**src/rtl/z_run_monitor_pkg.sv**
```systemverilog
// ---------------------------------------------------------------------------
// z_run_monitor_pkg
// Shared definitions for the z run monitor: run-tracking FSM state encoding
// and the default widths / minimum qualifying run length.
// ---------------------------------------------------------------------------
package z_run_monitor_pkg;

    // Run-tracking FSM states
    typedef enum logic {
        ST_IDLE = 1'b0,
        ST_RUN  = 1'b1
    } run_state_e;

    // Default parameter values
    localparam int DEF_LEN_W   = 4;
    localparam int DEF_CNT_W   = 8;
    localparam int DEF_MIN_RUN = 2;

endpackage : z_run_monitor_pkg

```
**src/rtl/z_run_monitor_if.sv**
```systemverilog
// ---------------------------------------------------------------------------
// z_run_monitor_if
// Bundles the detector input, the software clear, and the event
// valid/ack reporting signals of the z run monitor.
//   master : drives z, clear, evt_ack; observes the event/status outputs
//   slave  : the monitor itself (consumes z/clear/evt_ack, drives outputs)
// Signals:
//   z          detector output, sampled every rising edge
//   clear      synchronous clear of evt_count and overflow
//   evt_ack    consumer accepts the pending event
//   evt_valid  event pending, held until acked
//   evt_len    length of the pending run (LEN_W bits)
//   evt_count  qualified events since reset/clear (CNT_W bits, saturating)
//   overflow   sticky: an event was lost
// ---------------------------------------------------------------------------
interface z_run_monitor_if #(
    parameter int LEN_W = 4,
    parameter int CNT_W = 8
) ();
    logic             z;
    logic             clear;
    logic             evt_ack;
    logic             evt_valid;
    logic [LEN_W-1:0] evt_len;
    logic [CNT_W-1:0] evt_count;
    logic             overflow;

    modport master (
        output z, clear, evt_ack,
        input  evt_valid, evt_len, evt_count, overflow
    );

    modport slave (
        input  z, clear, evt_ack,
        output evt_valid, evt_len, evt_count, overflow
    );
endinterface : z_run_monitor_if

```
**src/rtl/z_run_monitor_sat_counter.sv**
```systemverilog
// ---------------------------------------------------------------------------
// z_run_monitor_sat_counter
// W-bit saturating up-counter with asynchronous active-high reset.
// clr has priority over inc; once all ones the counter holds.
// Ports:
//   clk    rising-edge clock
//   reset  asynchronous, active-high reset (q -> 0)
//   inc    count up by one (unless saturated)
//   clr    synchronous clear to 0
//   q      current count
// ---------------------------------------------------------------------------
module z_run_monitor_sat_counter #(
    parameter int W = 4
) (
    input  logic         clk,
    input  logic         reset,
    input  logic         inc,
    input  logic         clr,
    output logic [W-1:0] q
);

    logic [W-1:0] cnt_q;
    logic [W-1:0] cnt_d;

    always_comb begin
        cnt_d = cnt_q;
        if (clr) begin
            cnt_d = '0;
        end else if (inc && (cnt_q != {W{1'b1}})) begin
            cnt_d = cnt_q + 1'b1;
        end
    end

    always_ff @(posedge clk or posedge reset) begin
        if (reset) begin
            cnt_q <= '0;
        end else begin
            cnt_q <= cnt_d;
        end
    end

    assign q = cnt_q;

endmodule : z_run_monitor_sat_counter

```
**src/rtl/z_run_monitor.sv**
```systemverilog
// ---------------------------------------------------------------------------
// z_run_monitor
// Measures runs of consecutive z=1 cycles. A run that ends with at least
// MIN_RUN cycles is a qualified event: its (saturated) length is presented
// on evt_len with evt_valid held until evt_ack. A qualified end while an
// un-acked event is pending is lost (oldest kept) and sets sticky overflow.
// evt_count counts every qualified end, saturating.
// Ports:
//   clk    rising-edge clock
//   reset  asynchronous, active-high reset
//   bus    z_run_monitor_if.slave (z, clear, evt_ack in;
//          evt_valid, evt_len, evt_count, overflow out)
// ---------------------------------------------------------------------------
module z_run_monitor
    import z_run_monitor_pkg::*;
#(
    parameter int LEN_W   = DEF_LEN_W,
    parameter int CNT_W   = DEF_CNT_W,
    parameter int MIN_RUN = DEF_MIN_RUN
) (
    input  logic           clk,
    input  logic           reset,
    z_run_monitor_if.slave bus
);

    run_state_e       state_q, state_d;
    logic             evt_valid_q, evt_valid_d;
    logic [LEN_W-1:0] evt_len_q, evt_len_d;
    logic             overflow_q, overflow_d;

    logic [LEN_W-1:0] run_len;
    logic [CNT_W-1:0] evt_count;
    logic             run_end;
    logic             qual_end;

    // A run ends on the edge where we are in RUN and z has dropped.
    assign run_end  = (state_q == ST_RUN) && !bus.z;
    assign qual_end = run_end && (run_len >= LEN_W'(MIN_RUN));

    // run_len: entering RUN from IDLE counts from 0 to 1, so inc=z covers
    // both the first cycle and the continuation; cleared as the run ends.
    z_run_monitor_sat_counter #(.W(LEN_W)) u_run_len (
        .clk   (clk),
        .reset (reset),
        .inc   (bus.z),
        .clr   (run_end),
        .q     (run_len)
    );

    // Counts every qualified end, including lost ones; clear wins.
    z_run_monitor_sat_counter #(.W(CNT_W)) u_evt_count (
        .clk   (clk),
        .reset (reset),
        .inc   (qual_end),
        .clr   (bus.clear),
        .q     (evt_count)
    );

    always_comb begin
        state_d     = state_q;
        evt_valid_d = evt_valid_q;
        evt_len_d   = evt_len_q;
        overflow_d  = overflow_q;

        unique case (state_q)
            ST_IDLE: if (bus.z)  state_d = ST_RUN;
            ST_RUN:  if (!bus.z) state_d = ST_IDLE;
            default: state_d = ST_IDLE;
        endcase

        if (qual_end) begin
            if (!evt_valid_q) begin
                evt_valid_d = 1'b1;
                evt_len_d   = run_len;
            end else if (bus.evt_ack) begin
                // Old event consumed this edge; the new one takes its slot.
                evt_len_d   = run_len;
            end else begin
                // Slot still occupied: keep the oldest, flag the loss.
                overflow_d  = 1'b1;
            end
        end else if (evt_valid_q && bus.evt_ack) begin
            evt_valid_d = 1'b0;
        end

        if (bus.clear) begin
            overflow_d = 1'b0;
        end
    end

    always_ff @(posedge clk or posedge reset) begin
        if (reset) begin
            state_q     <= ST_IDLE;
            evt_valid_q <= 1'b0;
            evt_len_q   <= '0;
            overflow_q  <= 1'b0;
        end else begin
            state_q     <= state_d;
            evt_valid_q <= evt_valid_d;
            evt_len_q   <= evt_len_d;
            overflow_q  <= overflow_d;
        end
    end

    assign bus.evt_valid = evt_valid_q;
    assign bus.evt_len   = evt_len_q;
    assign bus.evt_count = evt_count;
    assign bus.overflow  = overflow_q;

endmodule : z_run_monitor

```
**src/flat_wrapper.sv**
```systemverilog
// flat-port wrapper written by rule: the top's interface ports become plain ports
module z_run_monitor_flat import z_run_monitor_pkg::*;
#(
    parameter int LEN_W   = DEF_LEN_W,
    parameter int CNT_W   = DEF_CNT_W,
    parameter int MIN_RUN = DEF_MIN_RUN
)
  (clk, reset, bus_z, bus_clear, bus_evt_ack, bus_evt_valid, bus_evt_len, bus_evt_count, bus_overflow);
  z_run_monitor_if #(.LEN_W(LEN_W), .CNT_W(CNT_W)) bus_i ();
  input  logic clk;
  input  logic reset;
  input wire logic [$bits(bus_i.z)-1:0] bus_z;
  input wire logic [$bits(bus_i.clear)-1:0] bus_clear;
  input wire logic [$bits(bus_i.evt_ack)-1:0] bus_evt_ack;
  output wire logic [$bits(bus_i.evt_valid)-1:0] bus_evt_valid;
  output wire logic [$bits(bus_i.evt_len)-1:0] bus_evt_len;
  output wire logic [$bits(bus_i.evt_count)-1:0] bus_evt_count;
  output wire logic [$bits(bus_i.overflow)-1:0] bus_overflow;
  assign bus_i.z = bus_z;
  assign bus_i.clear = bus_clear;
  assign bus_i.evt_ack = bus_evt_ack;
  assign bus_evt_valid = bus_i.evt_valid;
  assign bus_evt_len = bus_i.evt_len;
  assign bus_evt_count = bus_i.evt_count;
  assign bus_overflow = bus_i.overflow;
  z_run_monitor #(.LEN_W(LEN_W), .CNT_W(CNT_W), .MIN_RUN(MIN_RUN)) u_core (.clk(clk), .reset(reset), .bus(bus_i));
endmodule
```
**config.mk**
```make
export PLATFORM = asap7
export DESIGN_NAME = z_run_monitor_flat
export DESIGN_NICKNAME = d
export VERILOG_FILES = /design/src/rtl/z_run_monitor_pkg.sv /design/src/rtl/z_run_monitor_if.sv /design/src/rtl/z_run_monitor_sat_counter.sv /design/src/rtl/z_run_monitor.sv /design/src/flat_wrapper.sv
export SDC_FILE = /design/constraint.sdc
export NUM_CORES = 1
export LEC_CHECK = 0
export BUFFER_PORTS_ARGS = -buffer_cell BUFx3_ASAP7_75t_R
export CORE_ASPECT_RATIO = 0.8
export CORE_MARGIN = 1
export CORE_UTILIZATION = 50
export CORNER = TC
export CTS_CLUSTER_SIZE = 25
export DETAILED_ROUTE_END_ITERATION = 6
export HOLD_SLACK_MARGIN = 5.0
export PLACE_DENSITY = 0.87
export SETUP_SLACK_MARGIN = 20.0
export SLEW_MARGIN = 15
export SYNTH_ARGS = -nofsm -noshare
export SYNTH_HDL_FRONTEND = slang
export SYNTH_SLANG_ARGS = --single-unit
```
**constraint.sdc**
```tcl
# times in ps, capacitances in fF
create_clock -name clk -period 230 [get_ports clk]
set_input_delay 0 -clock clk [delete_from_list [all_inputs] [get_ports clk]]
set_output_delay 0 -clock clk [all_outputs]
set_load 3 [all_outputs]
```
==> flow_metrics.tcl, run 1 <==
set metrics [dict create \
    areaGrowthSynthToFinish_pct 39.15 \
    vdd_drop_max_uv 3410 \
    synth_warnings 1 \
    initial_core_util_pct 53.47 \
    final_area_um2 20.47 \
    synth_common_cells "INVx1, DFFASRHQNx1, AOI21x1" \
    fp.dieH_um 6.851 \
    wl_per_cell_um 1.312 \
    drv_slew 0 \
    endpoint_kind "flop" \
    drive_above_1_share_pct 39.77 \
    layout_worst_path_cycle_share_pct 105.0 \
    cts_sinks 19 \
    r2r_start "u_core.u_evt_count.q[0]" \
    core_um2 27.51 \
    io_buffers 18 \
    die_w_um 8.064 \
    post_dp_cell_area_um2 19.00 \
    reg2reg_slack_ps -12 \
    yosys.area.top_type "DFFASRHQNx1" \
    synthTopCellsByArea "DFFASRHQNx1, AOI21x1, INVx1" \
    yosysUniqueCellTypes 24 \
    clk_latency_ps 45 \
    yosys.area.top_type_share_pct 48.96 \
    p_per_area_mw_per_mm2 11140 \
    critPathMaxStageDelay_ps 68 \
    rsz0062_at_grt "true" \
    rr_endpoint "u_core.u_evt_count.q[0]" \
    cp.arrival_ps 274 \
    crit_slowest_cell "DFFASRHQNx1" \
    utilization_pct 74.40 \
    finalPower_mw 0.2281 \
    setup_viol_count_final 7 \
    ys_seq_elements 19 \
    cap_violations 0 \
    worstSetupStartpointType "flop" \
    gp_congestion 0.4889 \
    place_hpwl_um 209 \
    grt_start_max_net_pins 20 \
    ys.flop_type "DFFASRHQNx1" \
    cts_tree "done" \
    tightest_slew_ps 154.2 \
    via_per_inst 5.556 \
    violations "negative setup slack" \
    hold_viol 0 \
    critPathKind "reg2reg" \
    track_usage_pct 6.481 \
    hold-path-endpoint "u_core.u_evt_count.q[7]" \
    grt_pass1_wl_um 476 \
    io_pins 19 \
    wirelength_um 269 \
    dr.first_iter.drc_count 49 \
    worstHoldPathType "in2reg" \
    first_global_vias 1076 \
    path_max_fanout 6 \
    cts_root_buffer "BUFx2" \
    cts_resized 0 \
    fp.dieArea_um2 55.25 \
    synthCells 105 \
    path_clk_slew_ps 30 \
    htree_num_levels 1 \
    min_period_ps 241.5 \
    whs_ps 11.88 \
    fin_ws_ps -11.51 \
    tns_ps -43.19 \
    worstHoldStart "bus_clear" \
    synth.cell_area_um2 14.71 \
    reg2regPathDepth 4 \
    vias 1139 \
    ant_nets 0 \
    fmax_ghz 4.141 \
    n_antenna_cell 0 \
    grt-ovfl-total 0 \
    clock_skew_ps 3.602 \
    n_fill_cell 132 \
    async_flop_share_pct 100.0 \
    ys_seq_area_share_pct 48.96 \
    synth_most_common_cell "INVx1" \
    cts_buffer_depth 2 \
    leakagePower_nw 16.56 \
    relSlewSlack_pct 51.81 \
    drt_pass1_iterations 2 \
    cp.required_ps 262 \
    num_rows 17 \
    hold_depth 5 \
    drc 0 \
    status "finished, violations left" \
    avgSynthCellArea_um2 0.1401 \
    cts_buffers 3 \
    crit_chain "OR5x1 -> OA211x2 -> XNOR2x2 -> AND2x2" \
    fin_nets 177 \
]
layout make-up:
cell class / instances / area, um^2 / share of cell area (%)
clock buffers: 4 / 0.2916 / 1.425
inverters: 21 / 0.9185 / 4.487
multi-input cells: 61 / 6.284 / 30.70
flip-flops and latches: 19 / 7.203 / 35.19
well taps: 34 / 0.9914 / 4.843
tie cells: 19 / 0.8311 / 4.060
repair buffers: 47 / 3.951 / 19.30
power breakdown:
group	total (mW)	switching, mW	internal [mW]
Clock	0.0458	0.0280	0.0178
Sequential	0.0998	0.0111	0.0887
Combinational	0.0826	0.0442	0.0384
Total	0.228	0.0832	0.145
how the worst max path moves through the flow:
stage	endpoint	cells past startpoint	startpoint
6_report	u_core.u_evt_count.q[0]	4	u_core.u_evt_count.q[0]
2_1_floorplan	u_core.u_evt_count.q[3]	5	u_core.u_evt_count.q[3]
3_3_place_gp	u_core.u_evt_count.q[0]	4	u_core.u_evt_count.q[4]
5_1_grt	u_core.u_evt_count.q[0]	4	u_core.u_evt_count.q[0]
3_5_place_dp	u_core.u_evt_count.q[0]	4	u_core.u_evt_count.q[4]
4_1_cts	u_core.u_evt_count.q[0]	4	u_core.u_evt_count.q[4]
through the flow:
stage	setup slack, ps	std cells
final	-11.51	205
after detailed placement	-10.92	186
after floorplan	-20.71	123
after global placement	-7.029	186
after global routing	-15.91	205
after CTS	-8.102	203
layout by cell type, fill, tap and decap left out, drive strengths merged, types with 2 or more instances in the layout:
cell / instances
DFFASRHQN: 19
OA21: 5
NOR2: 7
AO21: 4
BUF: 51
AND3: 10
TIEHI: 19
AOI21: 12
NAND2: 5
OR5: 2
OA211: 4
AND2: 2
INV: 21
OR3: 4
repair_timing:
action | CTS | global route
endpoints found under the hold margin | 33 | 0
setup buffers | 1 | 2
setup endpoints to repair | 8 | 8
cloned | 1 | 0
hold buffers | 11 | 0
pin swaps | 10 | 6
state kept, by name, summed over array words and instances, names as in the netlist:
register,cells
u_core.u_evt_count.q,8
u_core.u_run_len.q,4
u_core.bus.overflow,1
u_core.bus.evt_len,4
u_core.bus.evt_valid,1
u_core.state_q,1
routing by layer:
metal	vias up	global-route usage (%)	wire, um
M1	457	-	-
M2	611	14.33	98
M3	61	13.19	135
M4	10	2.715	27
M5	0	1.396	8
M6	0	0	0
M7	-	0	0
cells by family (layout without fill, tap and decap cells):
group	after synthesis	after routing	share of synthesized area, %
flops	19	19	48.96
simple gates	35	35	23.09
other cells	1	19	0.2973
xor+xnor	1	1	1.090
buf+inv	25	72	8.821
compound gates	24	25	17.74
worst max-delay path, delay by kind of cell (launching register included):
family          cells  cell delay, ps
simple gates        2              76
flops               1              68
compound gates      1              49
xor+xnor            1              35
Power figures use the tool's default switching activity.
==> inputs of run 2 (changes only) <==
--- a/config.mk
+++ b/config.mk
@@ -8,12 +8,12 @@
 export BUFFER_PORTS_ARGS = -buffer_cell BUFx3_ASAP7_75t_R
 export CORE_ASPECT_RATIO = 0.8
 export CORE_MARGIN = 1
-export CORE_UTILIZATION = 50
+export CORE_UTILIZATION = 25
 export CORNER = TC
 export CTS_CLUSTER_SIZE = 25
 export DETAILED_ROUTE_END_ITERATION = 6
 export HOLD_SLACK_MARGIN = 5.0
-export PLACE_DENSITY = 0.87
+export PLACE_DENSITY = 0.56
 export SETUP_SLACK_MARGIN = 20.0
 export SLEW_MARGIN = 15
 export SYNTH_ARGS = -nofsm -noshare
==> run 2 against run 1 <==
The run still ends with negative setup slack unresolved. Power grew 7.3%. Clock power grew 37%. Cell count grew 8.3%. Die area grew 70%. Combinational power shrank 0.6%. Via count grew 0.61%. Flip-flop and latch count is the same. Maximum frequency grew 3.2%. Worst setup slack gained 7.5 ps. Critical path type unchanged. Highest routed layer unchanged.
==> flow_metrics.tcl, run 2 (synthesized netlist as in run 1, its figures left out) <==
set metrics [dict create \
    hold_viol 0 \
    relSlewSlack_pct 48.20 \
    dr.first_iter.drc_count 18 \
    cap_violations 0 \
    p_per_area_mw_per_mm2 11510 \
    die_w_um 10.58 \
    critPathKind "reg2reg" \
    vdd_drop_max_uv 2948 \
    first_global_vias 1120 \
    r2r_start "u_core.u_evt_count.q[4]" \
    cp-startpoint "u_core.u_evt_count.q[4]" \
    path_max_fanout 6 \
    num_rows 25 \
    cts_buffers 3 \
    drc 0 \
    fin_nets 178 \
    min_period_ps 234.0 \
    reg2reg_slack_ps -4 \
    largest_reg_flops 8 \
    reg2regPathDepth 4 \
    areaGrowthSynthToFinish_pct 44.50 \
    finalPower_mw 0.2447 \
    clk_latency_ps 47 \
    worstHoldStart "bus_evt_ack" \
    clock_skew_ps 4.598 \
    wirelength_um 283 \
    fp.dieArea_um2 93.71 \
    io_buffers 18 \
    path_clk_slew_ps 35 \
    htree_num_levels 1 \
    endpoint_kind "flop" \
    drv_slew 0 \
    place_ws_ps -12.04 \
    gp_congestion 0.5205 \
    cts_sinks 19 \
    violations "negative setup slack" \
    core_um2 57.59 \
    n_antenna_cell 0 \
    setup_viol_count_final 4 \
    rsz0062_at_grt "true" \
    grt-ovfl-total 0 \
    status "finished, violations left" \
    drt_pass1_iterations 3 \
    initial_core_util_pct 25.54 \
    fp.dieH_um 8.861 \
    cp.arrival_ps 268 \
    fin_ws_ps -3.977 \
    worstHoldPathType "in2reg" \
    tightest_slew_ps 165.7 \
    final_cell_mix "BUFx3, INVx1, DFFASRHQNx1, TIEHIx1, BUFx2" \
    endpoint "u_core.u_evt_count.q[0]" \
    track_usage_pct 4.072 \
    rr_endpoint "u_core.u_evt_count.q[0]" \
    via_per_inst 5.162 \
    fmax_ghz 4.274 \
    utilization_pct 36.91 \
    cts_buffer_depth 2 \
    drive_above_1_share_pct 40.70 \
    cts_root_buffer "BUFx2" \
    grt_start_max_net_pins 20 \
    vias 1146 \
    ant_nets 0 \
    cp.required_ps 264 \
    cts_tree "done" \
    mostFrequentLayoutCell "BUFx3" \
    io_pins 19 \
    layout_worst_path_cycle_share_pct 101.7 \
    wl_per_cell_um 1.275 \
    place_hpwl_um 215 \
    worstSetupStartpointType "flop" \
    leakagePower_nw 17.14 \
    grt_pass1_wl_um 483 \
]
==> run 2: worst max-delay path, stage by stage (launching register included) <==
cell and delay, ps:
DFFASRHQNx1 66, OR5x1 53, OA211x2 48, XNOR2x2 35, AND2x2 19
==> run 2: how the worst min path moves through the flow <==
stage / end / cells past startpoint
2_1_floorplan: u_core.state_q / 0
3_3_place_gp: u_core.state_q / 1
3_5_place_dp: u_core.state_q / 1
4_1_cts: u_core.bus.evt_valid / 5
5_1_grt: u_core.state_q / 4
6_report: u_core.bus.evt_valid / 5
==> run 2: per-stage QoR <==
step | hold WS, ps | cell area, um^2 | instances | TNS (ps)
CTS | 8.807 | 21.26 | 222 | -9.751
detailed placement | 11.81 | 19.46 | 202 | -30.46
global placement | 11.72 | 19.46 | 202 | -13.79
finish | 10.23 | 21.26 | 222 | -6.316
global route | 9.680 | 21.26 | 222 | -39.40
floorplan | -10.38 | 15.50 | 123 | -103.9
==> run 2: power breakdown <==
part           internal [mW]  switching (mW)
clock network         0.0317          0.0313
registers             0.0886          0.0111
logic                 0.0380          0.0441
==> run 2: cell type report <==
class	instances	area, um^2
Fill cell	277	36.33
Sequential cell	19	7.203
Multi-Input combinational cell	61	6.342
Timing Repair Buffer	48	4.082
Tap cell	50	1.458
Inverter	21	0.9185
Tie cell	19	0.8311
Clock buffer	4	0.4228
==> run 2: repair_timing <==
item / 4_1_cts / 5_1_grt
cloned: 1 / 0
hold buffers: 12 / 0
setup endpoints to repair: 8 / 8
pin swaps: 9 / 5
gates resized for setup: 3 / 0
hold endpoints to repair: 38 / 0
setup buffers: 3 / 0
==> run 2: metal layers <==
| metal | wire (um) | up-vias | track usage, % | share of wire [%] |
|---|---|---|---|---|
| M3 | 136 | 44 | 7.687 | 48 |
| M5 | 10 | 0 | 1.336 | 3.5 |
| M6 | 0 | 0 | 0 | 0 |
| M1 | - | 459 | - | - |
| M4 | 16 | 10 | 1.474 | 5.7 |
| M7 | 0 | - | 0 | 0 |
| M2 | 121 | 633 | 9.301 | 43 |
==> inputs of run 3 (changes only) <==
--- a/config.mk
+++ b/config.mk
@@ -6,7 +6,7 @@
 export NUM_CORES = 1
 export LEC_CHECK = 0
 export BUFFER_PORTS_ARGS = -buffer_cell BUFx3_ASAP7_75t_R
-export CORE_ASPECT_RATIO = 0.8
+export CORE_ASPECT_RATIO = 1.75
 export CORE_MARGIN = 1
 export CORE_UTILIZATION = 25
 export CORNER = TC
==> run 3 against run 2 <==
The run still ends with negative setup slack unresolved. Final area increased by 2.2%. Combinational power rose by 1%. Maximum frequency is 1.9% lower. Critical path type unchanged.
==> flow_metrics.tcl, run 3 (synthesized netlist as in run 1, its figures left out) <==
set metrics [dict create \
    core_um2 57.18 \
    drc 0 \
    dr_wl_m4_um 20 \
    path_clk_slew_ps 30 \
    tightest_slew_ps 158.4 \
    io_buffers 18 \
    drt_pass1_iterations 2 \
    critPathTopFamily "simple AND/OR/NAND/NOR gates" \
    hold-path-endpoint "u_core.u_evt_count.q[7]" \
    min_period_ps 238.5 \
    mostFrequentLayoutCell "BUFx3" \
    htree_num_levels 1 \
    grt_pass1_wl_um 509 \
    fp.dieArea_um2 94.72 \
    p_per_area_mw_per_mm2 10570 \
    relSlewSlack_pct 50.51 \
    hold_viol 0 \
    clock_skew_ps 4.702 \
    fmax_ghz 4.193 \
    cts_sinks 19 \
    grt-ovfl-total 0 \
    critPathMaxStageDelay_ps 65 \
    dr.first_iter.drc_count 15 \
    worstHoldPathType "in2reg" \
    r2r_start "u_core.u_evt_count.q[0]" \
    crit_slowest_cell "DFFASRHQNx1" \
    wl_m3_um 171 \
    hold_depth 5 \
    endpoint_kind "flop" \
    gp_congestion 0.4799 \
    critPathKind "reg2reg" \
    vias 1126 \
    final_cell_mix "BUFx3, INVx1, DFFASRHQNx1, TIEHIx1, BUFx2" \
    cts_buffers 3 \
    vdd_drop_max_uv 6241 \
    finalPower_mw 0.2296 \
    cp.arrival_ps 271 \
    grt_start_max_net_pins 20 \
    path_buf_inv 0 \
    seqCellArea_um2 7.203 \
    fin_nets 178 \
    wl_per_cell_um 1.191 \
    crit_chain "OR5x1 -> OA211x2 -> XNOR2x2 -> AND2x2" \
    reg2regPathDepth 4 \
    final_cells 246 \
    rsz0062_at_grt "true" \
    cts_buffer_depth 2 \
    via_per_inst 4.577 \
    fin_ws_ps -8.490 \
    initial_core_util_pct 25.73 \
    top_layer "M5" \
    worstSetupStartpointType "flop" \
    place_hpwl_um 225.1 \
    cts_tree "done" \
    layout_worst_path_cycle_share_pct 103.7 \
    setup_viol_count_final 6 \
    ant_nets 0 \
    wirelength_um 293 \
    wl_m2_um 90 \
    place_ws_ps -11.52 \
    tns_ps -26.07 \
    track_usage_pct 4.207 \
    cts_root_buffer "BUFx2" \
    leakagePower_nw 16.78 \
    n_antenna_cell 0 \
    io_pins 19 \
    cp-startpoint "u_core.u_evt_count.q[0]" \
    worstHoldStart "bus_clear" \
    final_area_um2 21.72 \
    post_dp_cell_area_um2 20.08 \
    multi_input_area_um2 6.284 \
    violations "negative setup slack" \
    placedCellCount 225 \
    first_global_vias 1155 \
    cp.required_ps 262 \
    rr_endpoint "u_core.u_evt_count.q[0]" \
    path_max_fanout 6 \
    areaGrowthSynthToFinish_pct 47.67 \
    cap_violations 0 \
    n_fill_cell 316 \
    drive_above_1_share_pct 40.12 \
    clk_latency_ps 46 \
    drv_slew 0 \
    num_rows 37 \
    largest_reg_flops 8 \
    die_w_um 7.798 \
    reg2reg_slack_ps -8 \
    status "finished, violations left" \
    fp.dieH_um 12.15 \
]
==> run 3: worst max-delay path by stage <==
stage / slack, ps / end / cells after the start
after floorplan: -21 / u_core.u_evt_count.q[3] / 5
after global placement: -7 / u_core.u_evt_count.q[0] / 4
after detailed placement: -12 / u_core.u_evt_count.q[0] / 4
after CTS: -9 / u_core.u_evt_count.q[0] / 4
after global routing: -11 / u_core.u_evt_count.q[0] / 4
final: -8 / u_core.u_evt_count.q[0] / 4
==> run 3: metrics by stage <==
| stage | hold slack [ps] | util [%] |
|---|---|---|
| floorplan | -10.38 | - |
| global placement | 11.48 | 35.11 |
| detailed placement | 11.80 | 35.11 |
| CTS | 9.406 | 37.68 |
| global route | 9.274 | 37.99 |
| finish | 10.13 | 37.99 |
==> run 3: cell type report <==
| class | count | area share, % |
|---|---|---|
| Sequential cell | 19 | 33.15 |
| Multi-Input combinational cell | 61 | 28.93 |
| Timing Repair Buffer | 48 | 18.59 |
| Tap cell | 74 | 9.933 |
| Inverter | 21 | 4.228 |
| Tie cell | 19 | 3.826 |
| Clock buffer | 4 | 1.342 |
==> run 3: repair_timing <==
action                     in CTS  in global routing
hold endpoints to repair       35                  0
setup endpoints to repair       8                  8
cloned                          1                  0
hold buffers                   11                  0
resized for setup               0                  0
setup buffers                   3                  2
pin swaps                      11                  4
==> run 3: worst min-delay path, stage by stage <==
cell	delay, ps
BUFx2	13
BUFx2	16
BUFx3	15
BUFx2	20
AOI21x1	9
==> run 3: where the power goes <==
group          switching [mW]  internal (mW)
clock                  0.0291         0.0178
combinational          0.0445         0.0384
sequential             0.0112         0.0887
total                  0.0847          0.145
==> run 3: routing by layer <==
metal  track usage [%]  up-vias
M4               1.212       12
M1                   -      459
M6                   0        0
M7                   0        -
M3               10.25       47
M2               6.905      608
M5               1.702        0
